--- config.mk ---
export PLATFORM = ihp-sg13g2
export DESIGN_NAME = ex_muldiv_unit
export DESIGN_NICKNAME = d
export VERILOG_FILES = /design/src/rtl/muldiv_defs.sv /design/src/rtl/muldiv_div_step.sv /design/src/rtl/ex_muldiv_unit.sv
export SDC_FILE = /design/constraint.sdc
export NUM_CORES = 1
export LEC_CHECK = 0
export CAP_MARGIN = 20
export CORE_MARGIN = 22
export CORE_UTILIZATION = 30
export CTS_CLUSTER_SIZE = 6
export DETAILED_ROUTE_END_ITERATION = 6
export DONT_BUFFER_PORTS = 1
export HOLD_SLACK_MARGIN = 0.03
export MAX_ROUTING_LAYER = Metal4
export SYNTH_ARGS = -nofsm -noshare
export SYNTH_HDL_FRONTEND = slang
export SYNTH_SLANG_ARGS = --single-unit
--- constraint.sdc ---
create_clock -name clk -period 3.8 [get_ports clk]
set_input_delay 0.57 -clock clk [delete_from_list [all_inputs] [get_ports clk]]
set_output_delay 0.57 -clock clk [all_outputs]
set_load 0.005 [all_outputs]
--- src/rtl/muldiv_defs.sv ---
// Shared definitions for the EX-stage RV32M multiply/divide unit: funct3 codes,
// FSM state encoding, iteration count and special-case divide constants.
package muldiv_defs;

  localparam logic [2:0] F3_MUL    = 3'b000;
  localparam logic [2:0] F3_MULH   = 3'b001;
  localparam logic [2:0] F3_MULHSU = 3'b010;
  localparam logic [2:0] F3_MULHU  = 3'b011;
  localparam logic [2:0] F3_DIV    = 3'b100;
  localparam logic [2:0] F3_DIVU   = 3'b101;
  localparam logic [2:0] F3_REM    = 3'b110;
  localparam logic [2:0] F3_REMU   = 3'b111;

  typedef enum logic [1:0] {
    ST_IDLE = 2'd0,
    ST_MUL  = 2'd1,
    ST_DIV  = 2'd2,
    ST_DONE = 2'd3
  } state_e;

  localparam int          ITER_COUNT    = 32;
  localparam logic [31:0] DIV_BY_ZERO_Q = 32'hFFFF_FFFF;
  localparam logic [31:0] SIGNED_MIN    = 32'h8000_0000;

  // MULHSU is the only op whose operands differ in signedness.
  function automatic logic rs1_is_signed(input logic [2:0] f3);
    return !(f3 == F3_MULHU || f3 == F3_DIVU || f3 == F3_REMU);
  endfunction

  function automatic logic rs2_is_signed(input logic [2:0] f3);
    return f3 == F3_MUL || f3 == F3_MULH || f3 == F3_DIV || f3 == F3_REM;
  endfunction

endpackage

--- src/rtl/muldiv_div_step.sv ---
// One restoring radix-2 division step: shift the next dividend bit into the
// partial remainder and subtract the divisor when it fits.
module muldiv_div_step #(
  parameter int W = 32
) (
  input  logic [W:0]   rem,
  input  logic         dividend_bit,
  input  logic [W-1:0] divisor,
  output logic [W:0]   rem_next,
  output logic         q_bit
);

  logic [W+1:0] shifted;

  assign shifted  = {rem, dividend_bit};
  assign q_bit    = (shifted >= {2'b00, divisor});
  assign rem_next = q_bit ? (shifted[W:0] - {1'b0, divisor}) : shifted[W:0];

endmodule

--- src/rtl/ex_muldiv_unit.sv ---
// Multi-cycle RV32M multiply/divide unit for the EX stage; stalls the pipeline
// via busy_o. Define MULDIV_FAST_MUL_EN for a single-cycle multiplier.
module ex_muldiv_unit
  import muldiv_defs::*;
#(
  parameter int XLEN = 32
) (
  input  logic            clk,
  input  logic            rst_n,
  input  logic            start_i,
  input  logic            flush_i,
  input  logic [2:0]      funct3_i,
  input  logic [XLEN-1:0] rs1_i,
  input  logic [XLEN-1:0] rs2_i,
  output logic            busy_o,
  output logic            done_o,
  output logic [XLEN-1:0] result_o
);

`ifdef MULDIV_FAST_MUL_EN
  localparam state_e MUL_ENTRY = ST_DONE;
`else
  localparam state_e MUL_ENTRY = ST_MUL;
`endif

  state_e          state_q, state_d;
  logic [2:0]      funct3_q;
  logic [XLEN-1:0] opa_q, opb_q, result_q;
  logic [XLEN:0]   acc_q;
  logic [5:0]      cnt_q;
  logic            neg_res_q, neg_rem_q;

  logic            accept, sign_a, sign_b, last_iter;
  logic [XLEN-1:0] a_mag, b_mag;
  logic            div_by_zero, div_ovf, special;
  logic [XLEN-1:0] special_res;

  logic [XLEN:0]     mul_sum;
  logic [2*XLEN-1:0] mul_prod, mul_prod_s;
  logic [XLEN-1:0]   mul_res;

  logic [XLEN:0]   div_rem;
  logic            div_qbit;
  logic [XLEN-1:0] div_quot, div_res;

  assign accept    = (state_q == ST_IDLE) && start_i && !flush_i;
  assign sign_a    = rs1_is_signed(funct3_i) && rs1_i[XLEN-1];
  assign sign_b    = rs2_is_signed(funct3_i) && rs2_i[XLEN-1];
  assign a_mag     = sign_a ? -rs1_i : rs1_i;
  assign b_mag     = sign_b ? -rs2_i : rs2_i;
  assign last_iter = (cnt_q == 6'(ITER_COUNT - 1));

  assign div_by_zero = (rs2_i == '0);
  assign div_ovf     = (funct3_i == F3_DIV || funct3_i == F3_REM) &&
                       (rs1_i == SIGNED_MIN) && (rs2_i == '1);
  assign special     = funct3_i[2] && (div_by_zero || div_ovf);
  assign special_res = div_by_zero ? (funct3_i[1] ? rs1_i : DIV_BY_ZERO_Q)
                                   : (funct3_i[1] ? '0    : SIGNED_MIN);

`ifdef MULDIV_FAST_MUL_EN
  // Sign-extended 64-bit operands give the exact 33x33 signed product modulo 2^64.
  logic [2*XLEN-1:0] fast_a, fast_b, fast_prod;
  logic [XLEN-1:0]   fast_res;

  assign fast_a    = {{XLEN{sign_a}}, rs1_i};
  assign fast_b    = {{XLEN{sign_b}}, rs2_i};
  assign fast_prod = fast_a * fast_b;
  assign fast_res  = (funct3_i == F3_MUL) ? fast_prod[XLEN-1:0] : fast_prod[2*XLEN-1:XLEN];
`endif

  // Shift-add: acc holds the product high half, opb shifts the multiplier out
  // while the product low half shifts in.
  assign mul_sum    = acc_q + (opb_q[0] ? {1'b0, opa_q} : '0);
  assign mul_prod   = {mul_sum, opb_q[XLEN-1:1]};
  assign mul_prod_s = neg_res_q ? -mul_prod : mul_prod;
  assign mul_res    = (funct3_q == F3_MUL) ? mul_prod_s[XLEN-1:0] : mul_prod_s[2*XLEN-1:XLEN];

  muldiv_div_step #(.W(XLEN)) u_div_step (
    .rem          (acc_q),
    .dividend_bit (opa_q[XLEN-1]),
    .divisor      (opb_q),
    .rem_next     (div_rem),
    .q_bit        (div_qbit)
  );

  assign div_quot = {opa_q[XLEN-2:0], div_qbit};
  assign div_res  = funct3_q[1] ? (neg_rem_q ? -div_rem[XLEN-1:0] : div_rem[XLEN-1:0])
                                : (neg_res_q ? -div_quot : div_quot);

  // NOTE: state registers use non-blocking assignments so every flop samples
  // pre-edge values; blocking here would create order-dependent simulation.
  always_ff @(posedge clk or negedge rst_n) begin
    if (!rst_n) state_q <= ST_IDLE;
    else        state_q <= state_d;
  end

  // NOTE: state_d gets its default before the case so no path leaves it
  // unassigned, which would otherwise infer a latch.
  always_comb begin
    state_d = state_q;
    case (state_q)
      ST_IDLE: begin
        if (accept) begin
          if (funct3_i[2]) state_d = special ? ST_DONE : ST_DIV;
          else             state_d = MUL_ENTRY;
        end
      end
      ST_MUL, ST_DIV: if (last_iter) state_d = ST_DONE;
      ST_DONE: state_d = ST_IDLE;
      default: state_d = ST_IDLE;
    endcase
    if (flush_i) state_d = ST_IDLE;
  end

  always_ff @(posedge clk or negedge rst_n) begin
    if (!rst_n) begin
      funct3_q  <= '0;
      opa_q     <= '0;
      opb_q     <= '0;
      acc_q     <= '0;
      cnt_q     <= '0;
      neg_res_q <= 1'b0;
      neg_rem_q <= 1'b0;
      result_q  <= '0;
    end else if (flush_i) begin
      cnt_q <= '0;
    end else begin
      case (state_q)
        ST_IDLE: begin
          if (accept) begin
            funct3_q  <= funct3_i;
            opa_q     <= a_mag;
            opb_q     <= b_mag;
            acc_q     <= '0;
            cnt_q     <= '0;
            neg_res_q <= sign_a ^ sign_b;
            neg_rem_q <= sign_a;
            if (special) result_q <= special_res;
`ifdef MULDIV_FAST_MUL_EN
            if (!funct3_i[2]) result_q <= fast_res;
`endif
          end
        end
        ST_MUL: begin
          acc_q <= {1'b0, mul_sum[XLEN:1]};
          opb_q <= {mul_sum[0], opb_q[XLEN-1:1]};
          cnt_q <= cnt_q + 6'd1;
          if (last_iter) result_q <= mul_res;
        end
        ST_DIV: begin
          acc_q <= div_rem;
          opa_q <= div_quot;
          cnt_q <= cnt_q + 6'd1;
          if (last_iter) result_q <= div_res;
        end
        default: ;
      endcase
    end
  end

  // The accept term is gated by rst_n so a held start_i cannot raise a stall in reset.
  assign busy_o   = rst_n && (accept || state_q == ST_MUL || state_q == ST_DIV);
  assign done_o   = (state_q == ST_DONE) && !flush_i;
  assign result_o = result_q;

endmodule

==> impl_metrics.ini, run 1 <==
[clocking]
numCtsBuffers = 49
clkSinkCount = 142
root_buffer = buf_16
clockBufferDepth = 3
clock_latency_ns = 0.30
postCtsHoldBufs = 0
clk_pin_slew_ns = 0.02
cts_tree = done
htreeDepth = 5

[worst_setup_path]
start_kind = flop
crit_arrival_ns = 3.77
crit_type = reg2reg
slowest_delay_ns = 0.29
cpMaxStageDelayCell = or4_1
path_cells = buf_1 > nor4_1 > buf_1 > nand2_1 > nor3_1 > nand3_1 > nor4_2 > nand4_1 > nand3b_1 > or4_1 > or4_1 > or4_1 > buf_4 > o21ai_1 > xor2_1 > a221oi_1 > o21ai_1 > mux2_1
worstPathMaxFanout = 7
required_ns = 3.98
cp_common_cell = or4_1
crit_path_end_kind = flop

[die]
die_width_microns = 382.1
die_area_sq_um = 146000
num_rows = 89
io-pin-count = 105
core_sq_um = 113700
tap_cells = 0
die_h_microns = 382.1
start_util_pct = 30.17

[timing]
whs_ns = 0.3196
rsz0062_at_grt = no
clock_skew_ns = 0.009577
hold_violations = 0
setup_viol = 0
finalSetupTns_ns = 0
period_needed_ns = 3.586
maxClockFrequency_mhz = 278.8
drv_slew = 0
drv_fanout = 1
worst_pin_slew_ns = 1.028
max-slew-margin-rel_pct = 59.01
timing.final.crit_share_pct = 94.38

[yosys]
syn-instance-count = 2901
ys.flop_type = dfrbpq_1
synthDistinctLibCells = 34
synth.top_cell.area_share_pct = 20.28
yosys-top-cells-area = dfrbpq_1 (20%), xnor2_1 (8.5%), o21ai_1 (7.3%)
netlist_area_sq_um = 34300
syn-num-nets = 2972
avgSynthCellArea_sq_um = 11.82
synthTopCellsByCount = nand2_1 (289), o21ai_1 (275), buf_1 (262), nor2_1 (255), xnor2_1 (201)
synthesis.yosys.warnings = 1
ys_seq_area_share_pct = 20.28
synth_area_leader_cell = dfrbpq_1
yosysMostFrequentCell = nand2_1
synth-seq-cells = 142

[placed_design]
portBuffers = 0
placed_area_sq_um = 33840
dp_hpwl_microns = 89370
place_congestion = 0.7035

[drt]
finalWirelength_microns = 109600
viasPerCell = 7.459
drcViolationCount = 0
ant_nets = 0
firstDrtPassIters = 5
vias = 22120
routedWlPerCell_microns = 36.98
drt_iter0_markers = 2139

[cells_and_area]
finalInstanceArea_sq_um = 36210
diodes = 0
n_fill_cell = 7759
synthToLayoutAreaGrowth_pct = 5.564
final_core_util_pct = 31.85
drive_above_1_share_pct = 3.777
layout.nets = 3024

[run]
cap_viol_max_count = 0

[grt]
grt_max_degree = 144
gr-usage-metal2_pct = 22.57
busiest_layer = Metal2
metal4_usage_pct = 0.8494
grtUsagemetal3_pct = 15.02
grt_first_pass_wirelength_microns = 157500
grt_use_total_pct = 12.99
overflow = 0
antenna_found_initial = 0
grt_pass1_vias = 20350

[outcome]
status = finished, violations left
violations = fanout limit

[worst_hold_path]
hold_class = reg2reg
worst paths after layout:
check	cells past startpoint	slack, ns	startpoint	end
max in group asynchronous	0	3.28	rst_n	opb_q[22]
worst max register to register	18	0.21	opb_q[22]	result_o[25]
worst min register to register	1	0.32	opa_q[28]	opa_q[28]
worst min-delay path	1	0.32	opa_q[28]	opa_q[28]
min in group asynchronous	0	0.40	rst_n	result_o[2]
worst max-delay path	18	0.21	opb_q[22]	result_o[25]
sequential cells by signal, summed over array words and instances, names as in the netlist:
name,cells
result_o,32
cnt_q,6
neg_res_q,1
opa_q,32
funct3_q,3
opb_q,32
acc_q,33
state_q,2
neg_rem_q,1
through the flow:
| stage | setup slack [ns] | std cells |
|---|---|---|
| 3_5_place_dp | 0.1672 | 2896 |
| 6_report | 0.2137 | 2965 |
| 3_3_place_gp | 0.1833 | 2896 |
| 5_1_grt | 0.01418 | 2965 |
| 2_1_floorplan | 0.4851 | 2901 |
| 4_1_cts | 0.1846 | 2959 |
logic make-up (layout without fill, tap and decap cells):
kind of cell           count (synthesis)  after routing  share of synthesized area (%)
AND/OR/NAND/NOR                     1153           1153                          30.26
AO/OA/AOI/OAI                        770            770                          24.06
buffers and inverters                537            601                          12.35
XOR/XNOR                             261            261                          11.05
flip-flops                           142            142                          20.28
multiplexers                          38             38                          2.010
cells in the final DEF, fill, tap and decap left out:
cell and count:
nand4_1 43, nor3_1 70, a22oi_1 74, a21o_1 109
xnor2_1 201, buf_4 6, nor2_2 1, buf_8 6
and3_1 24, nand3b_1 18, a21oi_1 176, or2_1 31
buf_2 28, mux2_1 38, nor2b_1 38, xor2_1 60
nor4_1 46, a21oi_2 2, and2_1 45, o21ai_1 275
or3_1 35, buf_16 49, and4_1 25, nor3_2 8
buf_1 351, dfrbpq_1 142, or4_1 32, nor4_2 8
a221oi_1 134, nand3_1 103, inv_1 157, inv_2 4
nor2_1 255, nand2_1 289, nand2b_1 82
critical path, delay by kind of cell, from the launching register on:
kind | cells | cell delay (ns)
muxes | 1 | 0.12
buffers and inverters | 3 | 0.52
and+or+nand+nor | 10 | 2.14
xor gates and xnor gates | 1 | 0.09
AOI/OAI and AO/OA | 3 | 0.39
DFF | 1 | 0.22
repair_timing:
action / CTS / global route
hold endpoints to repair: 0 / 0
gates resized for setup: 0 / 2
setup endpoints to repair: 0 / 5
setup buffers: 0 / 6
layout make-up:
type / count / area [sq um] / share of cell area, %
repair buffers: 391 / 3030 / 8.368
multi-input cells: 2222 / 23120 / 63.84
flip-flops and latches: 142 / 6956 / 19.21
inverters: 147 / 807.4 / 2.230
clock inverters: 14 / 76.20 / 0.2104
clock buffers: 49 / 2223 / 6.138
per-layer routing:
| layer | up-vias | part of all wire (%) | routed length [microns] |
|---|---|---|---|
| Metal5 | - | 0 | 0 |
| Metal4 | 0 | 10 | 11160 |
| Metal3 | 1278 | 45 | 49010 |
| Metal2 | 10610 | 45 | 49470 |
| Metal1 | 10230 | - | - |
Power of run 1 is left out: the tool's default activity adds up to more than one toggle a clock period on the data nets, which glitch-free logic cannot reach.
==> inputs of run 2 (changes only) <==
- ABC_AREA: unset -> 1
==> impl_metrics.ini, run 2 <==
[die]
die_h_microns = 343.0
tap_cells = 0
core_sq_um = 88030
die_width_microns = 343.0
start_util_pct = 30.46
die_area_sq_um = 117600
num_rows = 78
io-pin-count = 105

[grt]
antenna_found_initial = 0
grt_first_pass_wirelength_microns = 127800
overflow = 0
grt_use_total_pct = 12.95
grt_pass1_vias = 18160
grt_max_degree = 144

[yosys]
synth_comb_area_leader = simple AND/OR/NAND/NOR gates
synthXorXnorAreaFrac_pct = 7.091
synthesis.yosys.warnings = 1
syn-num-nets = 2467
synth_area_leader_cell = dfrbpq_1
synthSimpleGateAreaFrac_pct = 29.08
yosysMostFrequentCell = a21oi_1
synth-seq-cells = 142
synth.top_cell.area_share_pct = 25.94
synth_mux_area_share_pct = 0
ys.flop_type = dfrbpq_1
avgSynthCellArea_sq_um = 11.19
synth_compound_area_share_pct = 24.91
yosys-top-cells-area = dfrbpq_1 (26%), a21oi_1 (11%), o21ai_1 (9.6%)
synthTopCellsByCount = a21oi_1 (311), nand2_1 (305), inv_1 (283), o21ai_1 (283), nor2_1 (218)
syn-instance-count = 2396
ys_seq_area_share_pct = 25.94
netlist_area_sq_um = 26820
synthDistinctLibCells = 36

[clocking]
postCtsHoldBufs = 0
root_buffer = buf_16
clock_latency_ns = 0.30
htreeDepth = 5
clockBufferDepth = 3
clkSinkCount = 142
cts_tree = done
clk_pin_slew_ns = 0.02
numCtsBuffers = 49

[worst_setup_path]
crit_arrival_ns = 5.04
r2r_setup_slack_ns = -1.07
crit_path_end_kind = flop
cpMaxStageDelayCell = dfrbpq_2
crit_type = reg2reg
crit_buf_inv = 48
required_ns = 3.97
worstPathMaxFanout = 3
crit_family = buffers and inverters
start_kind = flop
slowest_delay_ns = 0.19
cp_common_cell = buf_1

[drt]
firstDrtPassIters = 5
drcViolationCount = 0
drt_iter0_markers = 1544
routedWlPerCell_microns = 28.14
metal4RoutedLength_microns = 7885
metal2_length_microns = 42380
finalWirelength_microns = 85770
viasPerCell = 6.259
wl_metal3_microns = 35500
ant_nets = 0
vias = 19080

[timing]
setup_ws_ns = -1.065
maxClockFrequency_mhz = 205.5
hold_violations = 0
worst_pin_slew_ns = 0.4388
clock_skew_ns = 0.006597
rsz0062_at_grt = yes
drv_slew = 0
drv_fanout = 1
max-slew-margin-rel_pct = 82.50
setup_viol = 36
timing.final.crit_share_pct = 128.0
period_needed_ns = 4.865
finalSetupTns_ns = -15.27

[cells_and_area]
n_fill_cell = 5790
mostFrequentLayoutCell = buf_1
diodes = 0
finalInstanceArea_sq_um = 34310
synthToLayoutAreaGrowth_pct = 27.94
largest_register_ffs = 33
drive_above_1_share_pct = 10.60
top_register = acc_q
instances_no_fill = 3048
layout.nets = 3107
final_cell_mix = buf_1 (710), a21oi_1 (287), inv_1 (284), o21ai_1 (283), nand2_1 (254)

[placed_design]
placed_area_sq_um = 29370
portBuffers = 0
pre_cts_slack_ns = -0.9993
dp_hpwl_microns = 65950
place_congestion = 0.6204
placed_cells = 2767

[worst_hold_path]
hold_class = reg2reg

[outcome]
violations = fanout limit, setup timing
status = finished, violations left

[power_and_ir_drop]
power.density_nw_per_um2 = 431.1
max-vdd-ir-drop_mv = 8.564
leakagePower_nw = 3528
p_total_w = 0.01479

[run]
cap_viol_max_count = 0
-- run 2: cell type report --
cell class                      instances  area [sq um]  area share, %
Clock buffer                           49          2223          6.478
Inverter                              299          1756          5.119
Sequential cell                       142          6962          20.29
Timing Repair Buffer                  780          6320          18.42
Clock inverter                         14         76.20         0.2221
Multi-Input combinational cell       1764         16970          49.47
-- run 2: what timing repair did --
action | in CTS | in global routing
pin swaps | 42 | 82
gates resized for setup | 70 | 135
setup buffers | 280 | 63
setup endpoints to repair | 42 | 51
-- run 2: worst paths after layout --
| path | startpoint | endpoint | depth (start not counted) |
|---|---|---|---|
| max reg2reg | opb_q[1] | result_o[10] | 60 |
| max | opb_q[1] | result_o[10] | 60 |
| max in group asynchronous | rst_n | opb_q[9] | 0 |
| min | funct3_q[2] | funct3_q[2] | 2 |
| min reg2reg | funct3_q[2] | funct3_q[2] | 2 |
| min in group asynchronous | rst_n | opa_q[26] | 0 |
-- run 2: kinds of logic after synthesis --
kind of cell / count (synthesis)
compound gates: 702
xor+xnor: 131
buf+inv: 490
flops: 142
simple gates: 931
-- run 2: through the flow --
step	util [%]	hold slack, ns
2_1_floorplan	-	0.2679
3_3_place_gp	33.37	0.2803
3_5_place_dp	33.37	0.2819
4_1_cts	38.74	0.2884
5_1_grt	38.97	0.3085
6_report	38.97	0.2849
-- run 2: metal layers --
layer   part of all wire [%]  global-route usage [%]  vias to the layer above
Metal1                     -                       -                     9335
Metal2                    49                   23.55                     8758
Metal3                    41                   13.98                      983
Metal4                   9.2                   1.052                        0
Metal5                     0                       -                        -
-- run 2: worst reg2reg max path, delay by kind of cell, from the launching register on --
family	cells	stage delay, ns
buf+inv	48	3.45
flops	1	0.19
simple gates	8	0.72
compound gates	4	0.38
-- run 2: power breakdown --
| part | switching, W | internal, W |
|---|---|---|
| Combinational | 0.00539 | 0.00332 |
| Clock | 0.000733 | 0.00188 |
| Sequential | 0.000454 | 0.00301 |
No activity file was read; power rests on OpenSTA's default activity.
==> inputs of run 3 (changes only) <==
--- a/constraint.sdc
+++ b/constraint.sdc
@@ -3,2 +3,2 @@
 set_output_delay 0.57 -clock clk [all_outputs]
-set_load 0.005 [all_outputs]
+set_load 0.02 [all_outputs]
==> impl_metrics.ini, run 3 (synthesis gave the netlist of run 2 again) <==
[outcome]
status = finished, violations left
violations = fanout limit, setup timing

[worst_hold_path]
whs_path_depth = 2
hold_class = reg2reg

[grt]
grt_use_total_pct = 12.54
grt_max_degree = 144
antenna_found_initial = 0
grt_first_pass_wirelength_microns = 123400
grt_pass1_vias = 17460
overflow = 0

[timing]
worst_pin_slew_ns = 0.4134
clock_skew_ns = 0.004148
timing.final.crit_share_pct = 118.0
hold_violations = 0
setup_viol = 28
maxClockFrequency_mhz = 223.0
setup_ws_ns = -0.6850
rsz0062_at_grt = yes
drv_slew = 0
max-slew-margin-rel_pct = 83.51
period_needed_ns = 4.485
drv_fanout = 1

[cells_and_area]
layout.nets = 3019
diodes = 0
multi_input_area_sq_um = 16900
top_register = acc_q
n_fill_cell = 5861
final_cell_mix = buf_1 (636), a21oi_1 (285), o21ai_1 (283), inv_1 (282), nand2_1 (254)
synthToLayoutAreaGrowth_pct = 24.78
mostFrequentLayoutCell = buf_1
seqCellArea_sq_um = 6962
drive_above_1_share_pct = 10.10
largest_register_ffs = 33

[die]
io-pin-count = 105
tap_cells = 0
die_h_microns = 343.0
die_area_sq_um = 117600
core_sq_um = 88030
die_width_microns = 343.0
num_rows = 78
start_util_pct = 30.46

[worst_setup_path]
crit_end = result_o[31]
crit_arrival_ns = 4.65
worstPathMaxFanout = 5
start_kind = flop
r2r_setup_slack_ns = -0.68
rr_startpoint = opb_q[2]
slowest_delay_ns = 0.19
cpMaxStageDelayCell = dfrbpq_2
crit_start = opb_q[2]
r2r_end = result_o[31]
crit_type = reg2reg
required_ns = 3.97
crit_path_end_kind = flop
rr_worst_depth = 49

[clocking]
clockBufferDepth = 3
htreeDepth = 5
numCtsBuffers = 49
cts_tree = done
clk_pin_slew_ns = 0.02
clock_latency_ns = 0.29
postCtsHoldBufs = 0
clkSinkCount = 142
root_buffer = buf_16

[drt]
ant_nets = 0
drcViolationCount = 0
routedWlPerCell_microns = 28.55
viasPerCell = 6.336
firstDrtPassIters = 5
vias = 18750
drt_iter0_markers = 1347
finalWirelength_microns = 84520

[placed_design]
pre_cts_slack_ns = -1.015
portBuffers = 0
place_congestion = 0.6157
dp_hpwl_microns = 66170

[run]
cap_viol_max_count = 0
## run 3: changes by cell type in the layout (fill, tap and decap cells not counted), moves of 2 or more
cell,delta
nor2_1,+3
buf_16,-2
a21oi_2,+2
buf_8,-3
inv_2,+2
nor3_1,+10
buf_2,-10
a21oi_1,-2
buf_1,-74
nor3_2,-10
inv_1,-2
nor2_2,-3
## run 3: how the worst min path moves through the flow
| stage | from | end | slack (ns) |
|---|---|---|---|
| finish | funct3_q[0] | funct3_q[0] | 0.29 |
| global route | funct3_q[0] | funct3_q[0] | 0.30 |
| CTS | funct3_q[0] | funct3_q[0] | 0.29 |
| detailed placement | funct3_q[0] | funct3_q[0] | 0.29 |
| global placement | funct3_q[2] | funct3_q[2] | 0.28 |
| floorplan | funct3_q[0] | funct3_q[0] | 0.27 |
## run 3: critical path: cells and delay by family, from the launching register on
family	cells	cell delay, ns
AND/OR/NAND/NOR	38	3.06
flip-flops	1	0.19
XOR/XNOR	1	0.10
buffers and inverters	9	0.94
AO/OA/AOI/OAI	1	0.07
## run 3: metal layers
metal	track usage, %	routed length, microns
Metal2	22.89	42280
Metal3	13.80	35170
Metal4	0.6180	7064
Metal5	-	0
## run 3: metrics by stage
step | setup TNS [ns] | cell area, sq um | hold WS (ns) | utilization (%) | instances
after floorplan | -1.251 | 26900 | 0.2679 | - | 2396
after global placement | -34.40 | 29340 | 0.2790 | 33.34 | 2764
after detailed placement | -34.61 | 29340 | 0.2858 | 33.34 | 2764
after CTS | -8.516 | 32460 | 0.2925 | 36.87 | 2911
after global routing | -23.87 | 33460 | 0.3009 | 38.01 | 2960
final | -11.66 | 33460 | 0.2887 | 38.01 | 2960
## run 3: cell type report
cell class / instances / area share (%)
multi-input combinational: 1764 / 50.49
sequential: 142 / 20.81
timing repair buffer: 692 / 16.57
clock buffer: 49 / 6.642
inverter: 299 / 5.260
clock inverter: 14 / 0.2277
## run 3: what timing repair did
action                                  4_1_cts  5_1_grt
endpoints found under the setup margin       42       43
pin swaps                                    22       67
setup buffers                                84       55
gates resized for setup                      44      131
Power of run 3 is left out for the same reason.
